`src/rtl/handshake_pkg.sv`:
```
// handshake_pkg: shared handshake state encoding and counter sizing helper
package handshake_pkg;
  typedef enum logic [2:0] {IDLE, SETUP, WAIT_HI, WAIT_LO, RECOVER} hs_state_t;
  function automatic int cnt_width(input int timeout);
    return $clog2(timeout + 1) < 1 ? 1 : $clog2(timeout + 1);
  endfunction
endpackage

```
`src/rtl/ack_sync.sv`:
```
// ack_sync: STAGES-deep synchronizer bringing the receiver ack into the Clk domain
// Ports: Clk, Reset (sync, active-low, clears chain), ack_async in, ack_s = last stage out.
module ack_sync #(
  parameter int STAGES = 2
) (
  input  logic Clk,
  input  logic Reset,
  input  logic ack_async,
  output logic ack_s
);
  logic [STAGES-1:0] sync_q;
  always_ff @(posedge Clk) sync_q <= !Reset ? '0 : {sync_q[STAGES-2:0], ack_async};
  assign ack_s = sync_q[STAGES-1];
endmodule

```
`src/rtl/handshake_tx.sv`:
```
// handshake_tx: source side of a 4-phase req/ack handshake with ack sync and per-phase timeout
// Ports: Clk, Reset (sync, active-low); send_valid/send_data/send_ready requester interface;
//        ack_async from receiver; req_out/data_out registered to receiver; done/timeout pulses.
module handshake_tx
  import handshake_pkg::*;
#(
  parameter int WIDTH       = 8,
  parameter int SYNC_STAGES = 2,
  parameter int TIMEOUT     = 1024
) (
  input  logic             Clk,
  input  logic             Reset,
  input  logic             send_valid,
  input  logic [WIDTH-1:0] send_data,
  output logic             send_ready,
  input  logic             ack_async,
  output logic             req_out,
  output logic [WIDTH-1:0] data_out,
  output logic             done,
  output logic             timeout
);
  localparam int CW = cnt_width(TIMEOUT);
  hs_state_t state_q, state_d;
  logic [CW-1:0] cnt_q, cnt_d;
  logic [WIDTH-1:0] data_q, data_d;
  logic req_q, req_d, done_q, done_d, to_q, to_d;
  logic ack_s, accept, waiting, expired;
  ack_sync #(.STAGES(SYNC_STAGES)) u_ack_sync (
    .Clk      (Clk),
    .Reset    (Reset),
    .ack_async(ack_async),
    .ack_s    (ack_s)
  );
  // never start a new word while the receiver is still showing ack from the last one
  assign send_ready = state_q == IDLE && !ack_s;
  assign accept     = send_valid && send_ready;
  assign waiting    = state_q == WAIT_HI || state_q == WAIT_LO;
  assign expired    = TIMEOUT != 0 && cnt_q == CW'(TIMEOUT - 1);
  always_comb begin
    state_d = state_q;
    req_d   = req_q;
    data_d  = data_q;
    done_d  = 1'b0;
    to_d    = 1'b0;
    unique case (state_q)
      IDLE: if (accept) begin
        data_d  = send_data;
        state_d = SETUP;
      end
      SETUP: begin
        req_d   = 1'b1;
        state_d = WAIT_HI;
      end
      // an ack arriving on the expiry cycle still completes the phase
      WAIT_HI: if (ack_s) begin
        req_d   = 1'b0;
        state_d = WAIT_LO;
      end else if (expired) begin
        req_d   = 1'b0;
        to_d    = 1'b1;
        state_d = RECOVER;
      end
      WAIT_LO: if (!ack_s) begin
        done_d  = 1'b1;
        state_d = IDLE;
      end else if (expired) begin
        to_d    = 1'b1;
        state_d = RECOVER;
      end
      RECOVER: if (!ack_s) state_d = IDLE;
      default: state_d = IDLE;
    endcase
    cnt_d = state_d != state_q ? '0 : waiting && cnt_q != '1 ? cnt_q + CW'(1) : cnt_q;
  end
  always_ff @(posedge Clk) begin
    if (!Reset) begin
      state_q <= IDLE;
      cnt_q   <= '0;
      data_q  <= '0;
      req_q   <= 1'b0;
      done_q  <= 1'b0;
      to_q    <= 1'b0;
    end else begin
      state_q <= state_d;
      cnt_q   <= cnt_d;
      data_q  <= data_d;
      req_q   <= req_d;
      done_q  <= done_d;
      to_q    <= to_d;
    end
  end
  assign req_out  = req_q;
  assign data_out = data_q;
  assign done     = done_q;
  assign timeout  = to_q;
endmodule

```
`config.mk`:
```
export PLATFORM = ihp-sg13g2
export DESIGN_NAME = handshake_tx
export DESIGN_NICKNAME = d
export VERILOG_FILES = /design/src/rtl/handshake_pkg.sv /design/src/rtl/ack_sync.sv /design/src/rtl/handshake_tx.sv
export SDC_FILE = /design/constraint.sdc
export NUM_CORES = 1
export LEC_CHECK = 0
export BUFFER_PORTS_ARGS = -buffer_cell sg13g2_buf_2
export CAP_MARGIN = 15
export CELL_PAD_IN_SITES_DETAIL_PLACEMENT = 1
export CELL_PAD_IN_SITES_GLOBAL_PLACEMENT = 2
export CORE_UTILIZATION = 25
export DETAILED_ROUTE_END_ITERATION = 10
export PLACE_DENSITY_LB_ADDON = 0.1
export REMOVE_ABC_BUFFERS = 1
export SETUP_SLACK_MARGIN = 0.15
export SYNTH_ARGS = -nofsm -noshare
export SYNTH_HDL_FRONTEND = slang
export SYNTH_SLANG_ARGS = --single-unit
export TNS_END_PERCENT = 10
```
`constraint.sdc`:
```
create_clock -name Clk -period 1 [get_ports Clk]
set_input_delay 0.2 -clock Clk [delete_from_list [all_inputs] [get_ports Clk]]
set_output_delay 0.2 -clock Clk [all_outputs]
set_load 0.02 [all_outputs]
```
==> results of run 1 <==
-- registers in the layout (all words and copies together), names as in the netlist --
name               flops
timeout                1
req_out                1
cnt_q                 11
done                   1
state_q                3
u_ack_sync.sync_q      2
data_out               8
-- worst min-delay path by stage --
stage | start | end | depth (start not counted)
after floorplan | u_ack_sync.sync_q[0]$_SDFF_PN0_ | u_ack_sync.sync_q[1]$_SDFF_PN0_ | 1
final | ack_async | u_ack_sync.sync_q[0]$_SDFF_PN0_ | 2
after detailed placement | u_ack_sync.sync_q[0]$_SDFF_PN0_ | u_ack_sync.sync_q[1]$_SDFF_PN0_ | 1
after global routing | ack_async | u_ack_sync.sync_q[0]$_SDFF_PN0_ | 2
after global placement | u_ack_sync.sync_q[0]$_SDFF_PN0_ | u_ack_sync.sync_q[1]$_SDFF_PN0_ | 1
after CTS | ack_async | u_ack_sync.sync_q[0]$_SDFF_PN0_ | 2
-- worst register-to-register path, stage by stage (launching register included) --
cell,delay [ps]
dfrbpq_2,210
nand4_1,120
buf_4,120
nor4_2,90
buf_2,130
buf_1,80
buf_1,60
and2_1,80
nor4_1,30
-- metrics by stage --
step | instances | worst slack (ps) | power [µW]
3_3_place_gp | 248 | -62.1 | 1750
6_report | 264 | -31.0 | 2200
5_1_grt | 264 | -112 | 2300
4_1_cts | 261 | -34.4 | 2210
2_1_floorplan | 167 | -196 | 1650
3_5_place_dp | 248 | -96.7 | 1760
-- logic make-up (layout without fill, tap and decap cells) --
family | count (synthesis) | in the layout | synth area share (%)
compound gates | 21 | 21 | 7.81
flops | 27 | 27 | 50.9
xor+xnor | 1 | 1 | 0.558
buf+inv | 14 | 103 | 4.75
simple gates | 77 | 77 | 30.1
other cells | 1 | 27 | 0.279
mux | 8 | 8 | 5.58
-- area by class of cell --
type,instances,share of cell area (%)
clock buffers,5,1.95
clock inverters,1,0.146
inverters,6,0.878
multi-input cells,107,34.7
flip-flops and latches,27,36.1
tie cells,27,5.27
repair buffers,91,21.0
-- layout by cell type, fill, tap and decap left out, types with 4 or more instances in the layout --
| master | count |
|---|---|
| tiehi | 27 |
| o21ai_1 | 6 |
| a21oi_1 | 11 |
| nor4_1 | 4 |
| nor4_2 | 13 |
| dfrbpq_2 | 11 |
| mux2_1 | 8 |
| buf_2 | 37 |
| nand4_1 | 4 |
| buf_4 | 10 |
| buf_1 | 48 |
| or2_1 | 5 |
| and2_1 | 15 |
| dfrbpq_1 | 16 |
| nor2_1 | 8 |
| nand3_1 | 6 |
| nand3b_1 | 4 |
| inv_1 | 7 |
-- metal layers --
layer   share of wire, %  vias to the layer above  routed length, µm  GRT usage (%)
Metal5                 0                        -                  0              0
Metal2                59                      625               3590           12.1
Metal4              0.85                        0                 52              0
Metal1                 -                      766                  -              -
Metal3                40                       16               2470           6.91
-- power breakdown --
group	internal (µW)	switching [µW]
Clock	189	243
Sequential	1500	15.6
Combinational	121	125
-- what timing repair did --
item	4_1_cts	5_1_grt
setup endpoints to repair	26	26
cloned	0	0
resized for setup	20	17
setup buffers	7	3
pin swaps	9	8
==> metrics.txt, run 1 <==
# TYPE chip_impl_metric gauge
chip_impl_info{name="result_of_the_run",value="finished, violations left"} 1
chip_impl_info{name="violations",value="setup timing"} 1
chip_impl_metric{name="wl_per_cell",unit="µm"} 23.1
chip_impl_metric{name="ctsLongestPathBuffers",unit=""} 2
chip_impl_metric{name="fp.dieH",unit="µm"} 137
chip_impl_info{name="root_buffer",value="buf_4"} 1
chip_impl_metric{name="die_area",unit="mm²"} 0.0188
chip_impl_metric{name="placedInstanceArea",unit="mm²"} 0.00337
chip_impl_metric{name="initial_antenna_violation_count",unit=""} 0
chip_impl_metric{name="area_delta_synth_final",unit="%"} 43.0
chip_impl_metric{name="area_share_of_the_largest_cell_type_after_synthesis",unit="%"} 50.9
chip_impl_metric{name="grt_pass1_vias",unit=""} 1562
chip_impl_info{name="crit_path_end",value="cnt_q[6]$_SDFFE_PP0P_"} 1
chip_impl_metric{name="timing_max_transition_violations_final",unit=""} 0
chip_impl_metric{name="final_util",unit="%"} 37.3
chip_impl_metric{name="multi_input_comb_area",unit="mm²"} 0.00129
chip_impl_metric{name="worst_skew_pair.late_latency",unit="ps"} 200
chip_impl_metric{name="final_nets",unit=""} 277
chip_impl_metric{name="detail_route.wirelength",unit="mm"} 6.11
chip_impl_metric{name="stdcell_area",unit="mm²"} 0.00372
chip_impl_metric{name="htree_levels",unit=""} 2
chip_impl_metric{name="clock_transition_time_at_the_flip_flop_clock_pins_of_the_worst_setup_and_hold_paths",unit="ps"} 50
chip_impl_info{name="worstSetupPathType",value="flop to flop"} 1
chip_impl_info{name="grt_setup_unrepaired",value="yes"} 1
chip_impl_metric{name="tapCellCount",unit=""} 0
chip_impl_metric{name="grt-ovfl-total",unit=""} 0
chip_impl_info{name="cpMostUsedCell",value="buf_1"} 1
chip_impl_metric{name="timing.clock.skew",unit="ps"} 3.95
chip_impl_info{name="yosys-top-cells-area",value="dfrbpq_1 51%, nor4_1 5.9%, and2_1 5.6%"} 1
chip_impl_metric{name="ios",unit=""} 24
chip_impl_metric{name="finalHoldViolCount",unit=""} 0
chip_impl_metric{name="layout_min_cycle_time",unit="ps"} 1030
chip_impl_metric{name="routed-via-count",unit=""} 1407
chip_impl_metric{name="fp.coreArea",unit="mm²"} 0.00995
chip_impl_metric{name="synth_seq_cells",unit=""} 27
chip_impl_info{name="synth_top_area_cell",value="dfrbpq_1"} 1
chip_impl_metric{name="syn-mean-instance-area",unit="µm²"} 17.4
chip_impl_metric{name="cts-buffers-inserted",unit=""} 5
chip_impl_metric{name="floorplan.rows",unit=""} 26
chip_impl_info{name="worst_path_dominant_cell_family",value="buffers and inverters"} 1
chip_impl_metric{name="worstPathBufferInverterCount",unit=""} 4
chip_impl_metric{name="setup_tns",unit="ps"} -136
chip_impl_metric{name="setup_viol",unit=""} 10
chip_impl_metric{name="clkSinkCount",unit=""} 27
chip_impl_metric{name="drt-pass1-iter-count",unit=""} 4
chip_impl_metric{name="drc_errors",unit=""} 0
chip_impl_info{name="reg2reg_from",value="cnt_q[3]$_SDFFE_PP0P_"} 1
chip_impl_info{name="synthFlopType",value="dfrbpq_1"} 1
chip_impl_metric{name="drv_fanout",unit=""} 0
chip_impl_metric{name="power_density",unit="mW/mm²"} 591
chip_impl_metric{name="register_area",unit="mm²"} 0.00134
chip_impl_info{name="timing.critical_path.cells",value="nand4_1 -> buf_4 -> nor4_2 -> buf_2 -> buf_1 -> buf_1 -> and2_1 -> nor4_1"} 1
chip_impl_metric{name="number_of_buffers_inserted_for_hold_repair_after_clock_tree_synthesis",unit=""} 0
chip_impl_metric{name="syn-cell-area",unit="mm²"} 0.00260
chip_impl_metric{name="gp_congestion",unit=""} 0.464
chip_impl_metric{name="reg2regPathDepth",unit=""} 8
chip_impl_info{name="leading_cell_types_by_count_after_synthesis",value="27 x dfrbpq_1, 16 x and2_1, 14 x nor4_1"} 1
chip_impl_metric{name="synthesis.yosys.warnings",unit=""} 1
chip_impl_metric{name="layout.filler_cells",unit=""} 742
chip_impl_metric{name="antenna_left",unit=""} 0
chip_impl_metric{name="yosysSeqAreaShare",unit="%"} 50.9
chip_impl_metric{name="cp_slowest_stage_delay",unit="ps"} 210
chip_impl_metric{name="worst_path_arrival",unit="ps"} 1110
chip_impl_metric{name="max-vdd-ir-drop",unit="µV"} 3970
chip_impl_metric{name="drt-initial-drc-count",unit=""} 55
chip_impl_metric{name="die-width",unit="µm"} 137
chip_impl_metric{name="timing.critical_path.required",unit="ps"} 1080
chip_impl_metric{name="cap_violations",unit=""} 0
chip_impl_info{name="critPathLaunch",value="cnt_q[3]$_SDFFE_PP0P_"} 1
chip_impl_metric{name="p_leak",unit="µW"} 0.378
chip_impl_metric{name="fraction_of_final_layout_cells_sized_beyond_drive_strength_1",unit="%"} 29.5
chip_impl_metric{name="maxClockFrequency",unit="MHz"} 970
chip_impl_metric{name="yosysUniqueCellTypes",unit=""} 28
chip_impl_info{name="cts_tree",value="built"} 1
chip_impl_info{name="worstSetupStartpointType",value="flop"} 1
chip_impl_info{name="endpoint_kind",value="flop"} 1
chip_impl_metric{name="vias_per_cell",unit=""} 5.33
chip_impl_metric{name="worst-slew-pin-transition",unit="ps"} 168
chip_impl_metric{name="path_depth",unit=""} 8
chip_impl_info{name="post-synth-top-count-cell",value="dfrbpq_1"} 1
chip_impl_metric{name="worst-path-max-fanout",unit=""} 6
chip_impl_metric{name="relSlewSlack",unit="%"} 93.3
chip_impl_metric{name="port-buffer-count",unit=""} 23
chip_impl_info{name="worst_hold_path_type",value="input port to flop"} 1
chip_impl_metric{name="first_pass_grt_wire_length",unit="mm"} 9.78
chip_impl_metric{name="worst_hold_slack",unit="ps"} 153
chip_impl_metric{name="track_usage",unit="%"} 4.58
chip_impl_metric{name="antenna-diode-count",unit=""} 0
chip_impl_info{name="worstReg2RegEnd",value="cnt_q[6]$_SDFFE_PP0P_"} 1
chip_impl_metric{name="initial_core_util",unit="%"} 26.1
chip_impl_metric{name="largest_net_degree_at_the_start_of_global_routing",unit=""} 9
chip_impl_info{name="critical_path.slowest_cell",value="dfrbpq_2"} 1
chip_impl_metric{name="final_min_period_over_clock_period",unit="%"} 103
chip_impl_metric{name="setup_ws",unit="ps"} -31.0
chip_impl_metric{name="r2r_setup_slack",unit="ps"} -30
chip_impl_metric{name="post-dp-hpwl",unit="mm"} 4.75
chip_impl_metric{name="post_synth_inst_count",unit=""} 149
Note: power is estimated with default switching activity, not from simulation.
==> run 2, diff against run 1 <==
--- a/config.mk
+++ b/config.mk
@@ -9,6 +9,7 @@
 export CAP_MARGIN = 15
 export CELL_PAD_IN_SITES_DETAIL_PLACEMENT = 1
 export CELL_PAD_IN_SITES_GLOBAL_PLACEMENT = 2
+export CORE_ASPECT_RATIO = 0.7
 export CORE_UTILIZATION = 25
 export DETAILED_ROUTE_END_ITERATION = 10
 export PLACE_DENSITY_LB_ADDON = 0.1
==> run 2 against run 1 <==
  * The run still ends with setup timing unresolved
  * Sequential share of layout area grew 0.23 points
  * Critical path depth is 2 lower
  * Utilization down 0.82 points
  * Cell area down 0.78%
  * Non-clock buffer count decreased by 5
  * First-iteration DRC count down 13%
  * Final cell count down 1.9%
  * Global-route usage shrank 0.29 points
  * Highest routed layer unchanged
==> metrics.txt, run 2 (same netlist as run 1, synthesis figures left out) <==
# TYPE chip_impl_metric gauge
chip_impl_metric{name="gp_congestion",unit=""} 0.452
chip_impl_metric{name="wl_metal3",unit="mm"} 2.68
chip_impl_metric{name="timing_max_transition_violations_final",unit=""} 0
chip_impl_metric{name="switching_share",unit="%"} 17.1
chip_impl_metric{name="stdcell_area",unit="mm²"} 0.00369
chip_impl_metric{name="timing.clock.skew",unit="ps"} 6.29
chip_impl_metric{name="hold-path-cell-count",unit=""} 2
chip_impl_metric{name="drv_fanout",unit=""} 0
chip_impl_metric{name="detailedPlace.worstSlack",unit="ps"} -146
chip_impl_metric{name="metal4RoutedLength",unit="µm"} 6
chip_impl_metric{name="post-dp-hpwl",unit="mm"} 4.54
chip_impl_metric{name="area_delta_synth_final",unit="%"} 41.9
chip_impl_metric{name="tapCellCount",unit=""} 0
chip_impl_info{name="root_buffer",value="buf_4"} 1
chip_impl_metric{name="initial_antenna_violation_count",unit=""} 0
chip_impl_metric{name="timing.critical_path.required",unit="ps"} 1080
chip_impl_metric{name="layout_min_cycle_time",unit="ps"} 1030
chip_impl_metric{name="pwr-share-seq",unit="%"} 70.1
chip_impl_metric{name="final_nets",unit=""} 272
chip_impl_info{name="final_cell_mix",value="43 x buf_1, 35 x buf_2, 27 x tiehi"} 1
chip_impl_metric{name="worst-path-max-fanout",unit=""} 8
chip_impl_metric{name="worst_path_arrival",unit="ps"} 1110
chip_impl_metric{name="reg2regPathDepth",unit=""} 6
chip_impl_info{name="worstSetupPathType",value="flop to flop"} 1
chip_impl_metric{name="drc_errors",unit=""} 0
chip_impl_info{name="violations",value="setup timing"} 1
chip_impl_metric{name="antenna-diode-count",unit=""} 0
chip_impl_metric{name="grt-ovfl-total",unit=""} 0
chip_impl_metric{name="routed-via-count",unit=""} 1348
chip_impl_metric{name="cap_violations",unit=""} 0
chip_impl_metric{name="clkSinkCount",unit=""} 27
chip_impl_metric{name="setup_ws",unit="ps"} -28.4
chip_impl_metric{name="cts-buffers-inserted",unit=""} 5
chip_impl_metric{name="floorplan.rows",unit=""} 22
chip_impl_metric{name="relSlewSlack",unit="%"} 92.7
chip_impl_metric{name="clock_transition_time_at_the_flip_flop_clock_pins_of_the_worst_setup_and_hold_paths",unit="ps"} 50
chip_impl_metric{name="fp.dieH",unit="µm"} 120
chip_impl_info{name="endpoint_kind",value="flop"} 1
chip_impl_metric{name="intPower",unit="µW"} 1800
chip_impl_metric{name="die-width",unit="µm"} 157
chip_impl_metric{name="final_min_period_over_clock_period",unit="%"} 103
chip_impl_metric{name="fp.coreArea",unit="mm²"} 0.0101
chip_impl_metric{name="setup_viol",unit=""} 11
chip_impl_metric{name="maxClockFrequency",unit="MHz"} 972
chip_impl_metric{name="largest_net_degree_at_the_start_of_global_routing",unit=""} 9
chip_impl_info{name="result_of_the_run",value="finished, violations left"} 1
chip_impl_metric{name="wl_per_cell",unit="µm"} 22.4
chip_impl_metric{name="ctsLongestPathBuffers",unit=""} 2
chip_impl_metric{name="switchingPower",unit="µW"} 371
chip_impl_metric{name="antenna_left",unit=""} 0
chip_impl_info{name="layout.cells.most_common",value="buf_1"} 1
chip_impl_metric{name="largest_register_ff_count",unit=""} 11
chip_impl_metric{name="clock_power_share",unit="%"} 19.7
chip_impl_info{name="cts_tree",value="built"} 1
chip_impl_metric{name="layout.filler_cells",unit=""} 735
chip_impl_metric{name="comb_power_share",unit="%"} 10.3
chip_impl_metric{name="vias_per_cell",unit=""} 5.20
chip_impl_metric{name="ios",unit=""} 24
chip_impl_metric{name="port-buffer-count",unit=""} 23
chip_impl_metric{name="worst-slew-pin-transition",unit="ps"} 184
chip_impl_metric{name="detail_route.wirelength",unit="mm"} 5.80
chip_impl_metric{name="power_density",unit="mW/mm²"} 588
chip_impl_metric{name="drt-pass1-iter-count",unit=""} 4
chip_impl_info{name="grt_setup_unrepaired",value="yes"} 1
chip_impl_metric{name="htree_levels",unit=""} 2
chip_impl_metric{name="fraction_of_final_layout_cells_sized_beyond_drive_strength_1",unit="%"} 29.7
chip_impl_metric{name="max-vdd-ir-drop",unit="µV"} 5260
chip_impl_metric{name="track_usage",unit="%"} 4.29
chip_impl_metric{name="die_area",unit="mm²"} 0.0189
chip_impl_info{name="worst_hold_path_type",value="input port to flop"} 1
chip_impl_info{name="worstSetupStartpointType",value="flop"} 1
chip_impl_metric{name="drt-initial-drc-count",unit=""} 48
chip_impl_metric{name="initial_core_util",unit="%"} 25.7
chip_impl_metric{name="first_pass_grt_wire_length",unit="mm"} 9.19
chip_impl_metric{name="wl_metal2",unit="mm"} 3.11
chip_impl_metric{name="worst_skew_pair.late_latency",unit="ps"} 200
chip_impl_metric{name="p_leak",unit="µW"} 0.392
chip_impl_info{name="largest_register",value="cnt_q"} 1
chip_impl_metric{name="grt_pass1_vias",unit=""} 1552
chip_impl_metric{name="number_of_buffers_inserted_for_hold_repair_after_clock_tree_synthesis",unit=""} 0
chip_impl_metric{name="placedInstanceArea",unit="mm²"} 0.00337
chip_impl_metric{name="finalHoldViolCount",unit=""} 0
## run 2: cell types whose count changed in the layout (fill, tap and decap cells not counted), moves of 2 or more
cell / change
buf_1: -5
nor4_1: +2
nor4_2: -2
a21oi_2: +3
a21oi_1: -3
buf_2: -2
## run 2: power by group through the flow
stage	Sequential (µW)	Clock (µW)	Combinational [µW]
6_report	1520	428	222
5_1_grt	1520	494	248
4_1_cts	1520	456	217
3_5_place_dp	1540	0	213
3_3_place_gp	1540	0	212
2_1_floorplan	1550	0	98.2
## run 2: metal layers
metal | part of all wire, % | GRT usage [%]
Metal5 | 0 | 0
Metal4 | 0.10 | 0
Metal2 | 54 | 9.85
Metal3 | 46 | 7.55
## run 2: what timing repair did
item	CTS	global route
setup buffers	5	4
endpoints found under the setup margin	26	26
pin swaps	7	8
gates resized for setup	20	12
## run 2: worst max-delay path, stage by stage, from the launching register on
cell      delay, ps
dfrbpq_2        200
buf_8            70
nand4_1         140
nor4_1          220
and2_1          150
buf_8            90
nor4_1           40
## run 2: path summary, 6_finish.rpt
| kind | slack (ps) | end | startpoint |
|---|---|---|---|
| worst min-delay path | 150 | u_ack_sync.sync_q[0]$_SDFF_PN0_ | ack_async |
| worst max register to register | -30 | cnt_q[2]$_SDFFE_PP0P_ | cnt_q[0]$_SDFFE_PP0P_ |
| worst max-delay path | -30 | cnt_q[2]$_SDFFE_PP0P_ | cnt_q[0]$_SDFFE_PP0P_ |
| worst min register to register | 260 | u_ack_sync.sync_q[1]$_SDFF_PN0_ | u_ack_sync.sync_q[0]$_SDFF_PN0_ |
## run 2: final cells by class
cell class,instances,area [µm²],area share (%)
clock buffers,5,72.6,1.97
clock inverters,1,5.44,0.148
inverters,6,32.7,0.885
multi-input cells,107,1280,34.6
flip-flops and latches,27,1340,36.4
tie cells,27,196,5.31
repair buffers,86,764,20.7
## run 2: metrics by stage
step	power (µW)	hold WS [ps]	util, %	setup TNS (ps)	cells
floorplan	1650	249	-	-1830	167
global placement	1750	252	33.3	-1040	244
detailed placement	1750	253	33.3	-1080	244
CTS	2190	146	35.5	-354	255
global route	2260	137	36.5	-1730	259
finish	2170	155	36.5	-223	259
==> run 3, diff against run 2 <==
==> constraint.sdc (replaced) <==
create_clock -name Clk -period 1 [get_ports Clk]
set_input_delay 0.15 -clock Clk [delete_from_list [all_inputs] [get_ports Clk]]
set_output_delay 0.15 -clock Clk [all_outputs]
set_load 0.02 [all_outputs]
==> run 3 against run 2 <==
  * The flow still finishes with violations (setup timing)
  * Wire length grew 6.8%
  * Clock skew about the same
  * Critical endpoint is now cnt_q[5]$_SDFFE_PP0P_
  * Combinational power rose by 5%
  * Cell area is 2.3% higher
  * Largest cell class unchanged
  * Utilization up 0.84 points
  * Sequential share of layout area decreased by 0.97 points
  * Fmax decreased by 0.78%
  * Total power grew 0.86%
==> metrics.txt, run 3 (same netlist as run 1, synthesis figures left out) <==
# TYPE chip_impl_metric gauge
chip_impl_metric{name="clkSinkCount",unit=""} 27
chip_impl_metric{name="relSlewSlack",unit="%"} 93.1
chip_impl_metric{name="initial_antenna_violation_count",unit=""} 0
chip_impl_metric{name="layout_min_cycle_time",unit="ps"} 1040
chip_impl_info{name="largest_register",value="cnt_q"} 1
chip_impl_metric{name="first_pass_grt_wire_length",unit="mm"} 9.60
chip_impl_metric{name="routed-via-count",unit=""} 1404
chip_impl_info{name="critical_path.slowest_cell",value="dfrbpq_1"} 1
chip_impl_metric{name="antenna-diode-count",unit=""} 0
chip_impl_metric{name="worst_hold_slack",unit="ps"} 103
chip_impl_metric{name="finalNonFillerCells",unit=""} 265
chip_impl_metric{name="number_of_buffers_inserted_for_hold_repair_after_clock_tree_synthesis",unit=""} 0
chip_impl_metric{name="clock_transition_time_at_the_flip_flop_clock_pins_of_the_worst_setup_and_hold_paths",unit="ps"} 60
chip_impl_metric{name="die_area",unit="mm²"} 0.0189
chip_impl_metric{name="timing.critical_path.required",unit="ps"} 1070
chip_impl_metric{name="max-vdd-ir-drop",unit="µV"} 9070
chip_impl_info{name="worst_hold_path_type",value="input port to flop"} 1
chip_impl_metric{name="dp.cells",unit=""} 243
chip_impl_metric{name="timing.clock.skew",unit="ps"} 6.45
chip_impl_info{name="worstSetupPathType",value="flop to flop"} 1
chip_impl_metric{name="wl_metal2",unit="mm"} 3.43
chip_impl_metric{name="grt_pass1_vias",unit=""} 1528
chip_impl_info{name="violations",value="setup timing"} 1
chip_impl_metric{name="metal4RoutedLength",unit="µm"} 46
chip_impl_metric{name="worst-slew-pin-transition",unit="ps"} 173
chip_impl_metric{name="maxClockFrequency",unit="MHz"} 965
chip_impl_info{name="result_of_the_run",value="finished, violations left"} 1
chip_impl_metric{name="timing_max_transition_violations_final",unit=""} 0
chip_impl_metric{name="cp_slowest_stage_delay",unit="ps"} 200
chip_impl_info{name="timing.critical_path.cells",value="buf_2 -> buf_1 -> and2_1 -> nand4_1 -> or2_1 -> a221oi_1"} 1
chip_impl_metric{name="wl_metal3",unit="mm"} 2.71
chip_impl_info{name="cts_tree",value="built"} 1
chip_impl_metric{name="cts-buffers-inserted",unit=""} 5
chip_impl_metric{name="gp_congestion",unit=""} 0.453
chip_impl_metric{name="fraction_of_final_layout_cells_sized_beyond_drive_strength_1",unit="%"} 29.4
chip_impl_metric{name="power_density",unit="mW/mm²"} 580
chip_impl_metric{name="worst_skew_pair.late_latency",unit="ps"} 200
chip_impl_metric{name="largest_net_degree_at_the_start_of_global_routing",unit=""} 9
chip_impl_metric{name="final_min_period_over_clock_period",unit="%"} 104
chip_impl_metric{name="setup_ws",unit="ps"} -36.5
chip_impl_metric{name="area_delta_synth_final",unit="%"} 45.1
chip_impl_metric{name="grt-ovfl-total",unit=""} 0
chip_impl_metric{name="worst-path-max-fanout",unit=""} 3
chip_impl_metric{name="placedInstanceArea",unit="mm²"} 0.00336
chip_impl_info{name="worstSetupStartpointType",value="flop"} 1
chip_impl_metric{name="fp.coreArea",unit="mm²"} 0.0101
chip_impl_metric{name="p_leak",unit="µW"} 0.386
chip_impl_metric{name="cap_violations",unit=""} 0
chip_impl_metric{name="port-buffer-count",unit=""} 23
chip_impl_info{name="endpoint_kind",value="flop"} 1
chip_impl_metric{name="drv_fanout",unit=""} 0
chip_impl_info{name="final_cell_mix",value="49 x buf_1, 32 x buf_2, 27 x tiehi"} 1
chip_impl_metric{name="ios",unit=""} 24
chip_impl_info{name="layout.cells.most_common",value="buf_1"} 1
chip_impl_metric{name="worst_path_arrival",unit="ps"} 1100
chip_impl_metric{name="track_usage",unit="%"} 4.53
chip_impl_metric{name="setup_viol",unit=""} 11
chip_impl_metric{name="vias_per_cell",unit=""} 5.30
chip_impl_info{name="grt_setup_unrepaired",value="yes"} 1
chip_impl_metric{name="floorplan.rows",unit=""} 22
chip_impl_metric{name="initial_core_util",unit="%"} 25.7
chip_impl_metric{name="drt-pass1-iter-count",unit=""} 4
chip_impl_info{name="root_buffer",value="buf_4"} 1
chip_impl_metric{name="largest_register_ff_count",unit=""} 11
chip_impl_metric{name="wl_per_cell",unit="µm"} 23.4
chip_impl_metric{name="fp.dieH",unit="µm"} 120
chip_impl_metric{name="antenna_left",unit=""} 0
chip_impl_metric{name="ctsLongestPathBuffers",unit=""} 2
chip_impl_metric{name="detail_route.wirelength",unit="mm"} 6.19
chip_impl_metric{name="drt-initial-drc-count",unit=""} 55
chip_impl_metric{name="final_util",unit="%"} 37.4
chip_impl_metric{name="post-dp-hpwl",unit="mm"} 4.74
chip_impl_metric{name="htree_levels",unit=""} 2
chip_impl_metric{name="die-width",unit="µm"} 157
chip_impl_info{name="route.top_layer_used",value="Metal4"} 1
chip_impl_metric{name="tapCellCount",unit=""} 0
chip_impl_metric{name="final_nets",unit=""} 278
chip_impl_metric{name="stdcell_area",unit="mm²"} 0.00377
chip_impl_metric{name="finalHoldViolCount",unit=""} 0
chip_impl_metric{name="drc_errors",unit=""} 0
[run 3: area by class of cell]
cell class,count,area [µm²]
timing repair buffer,92,833
multi-input combinational,107,1300
tie,27,196
inverter,6,34.5
fill,741,6330
clock inverter,1,5.44
clock buffer,5,72.6
sequential,27,1340
[run 3: per-layer routing]
layer	up-vias	track usage, %
Metal5	-	0
Metal4	0	0
Metal3	13	7.46
Metal2	626	11.1
Metal1	765	-
[run 3: final timing paths]
kind | from | to | slack [ps] | cells after the start
worst max register to register | cnt_q[3]$_SDFFE_PP0P_ | cnt_q[5]$_SDFFE_PP0P_ | -40 | 6
worst min register to register | u_ack_sync.sync_q[0]$_SDFF_PN0_ | u_ack_sync.sync_q[1]$_SDFF_PN0_ | 270 | 1
worst max-delay path | cnt_q[3]$_SDFFE_PP0P_ | cnt_q[5]$_SDFFE_PP0P_ | -40 | 6
worst min-delay path | ack_async | u_ack_sync.sync_q[0]$_SDFF_PN0_ | 100 | 2
[run 3: worst max-delay path: cells and delay by family (launching register included)]
family | cells | cell delay [ps]
simple gates | 3 | 410
compound gates | 1 | 120
flops | 1 | 200
buf+inv | 2 | 170
[run 3: power by group]
part / internal, µW / total, µW / switching, µW
logic: 115 / 234 / 119
clock network: 189 / 437 / 248
registers: 1500 / 1520 / 17.4
total: 1800 / 2190 / 384
[run 3: repair_timing]
action / CTS / global route
setup buffers: 9 / 7
gates cloned: 0 / 0
resized for setup: 23 / 14
endpoints found under the setup margin: 26 / 26
pin swaps: 17 / 18
[run 3: per-stage QoR]
stage / setup TNS (ps) / power [µW] / setup slack (ps)
detailed placement: -1160 / 1750 / -196
finish: -216 / 2190 / -36.5
CTS: -326 / 2210 / -40.1
global placement: -924 / 1750 / -174
floorplan: -1830 / 1650 / -196
global route: -2040 / 2280 / -109
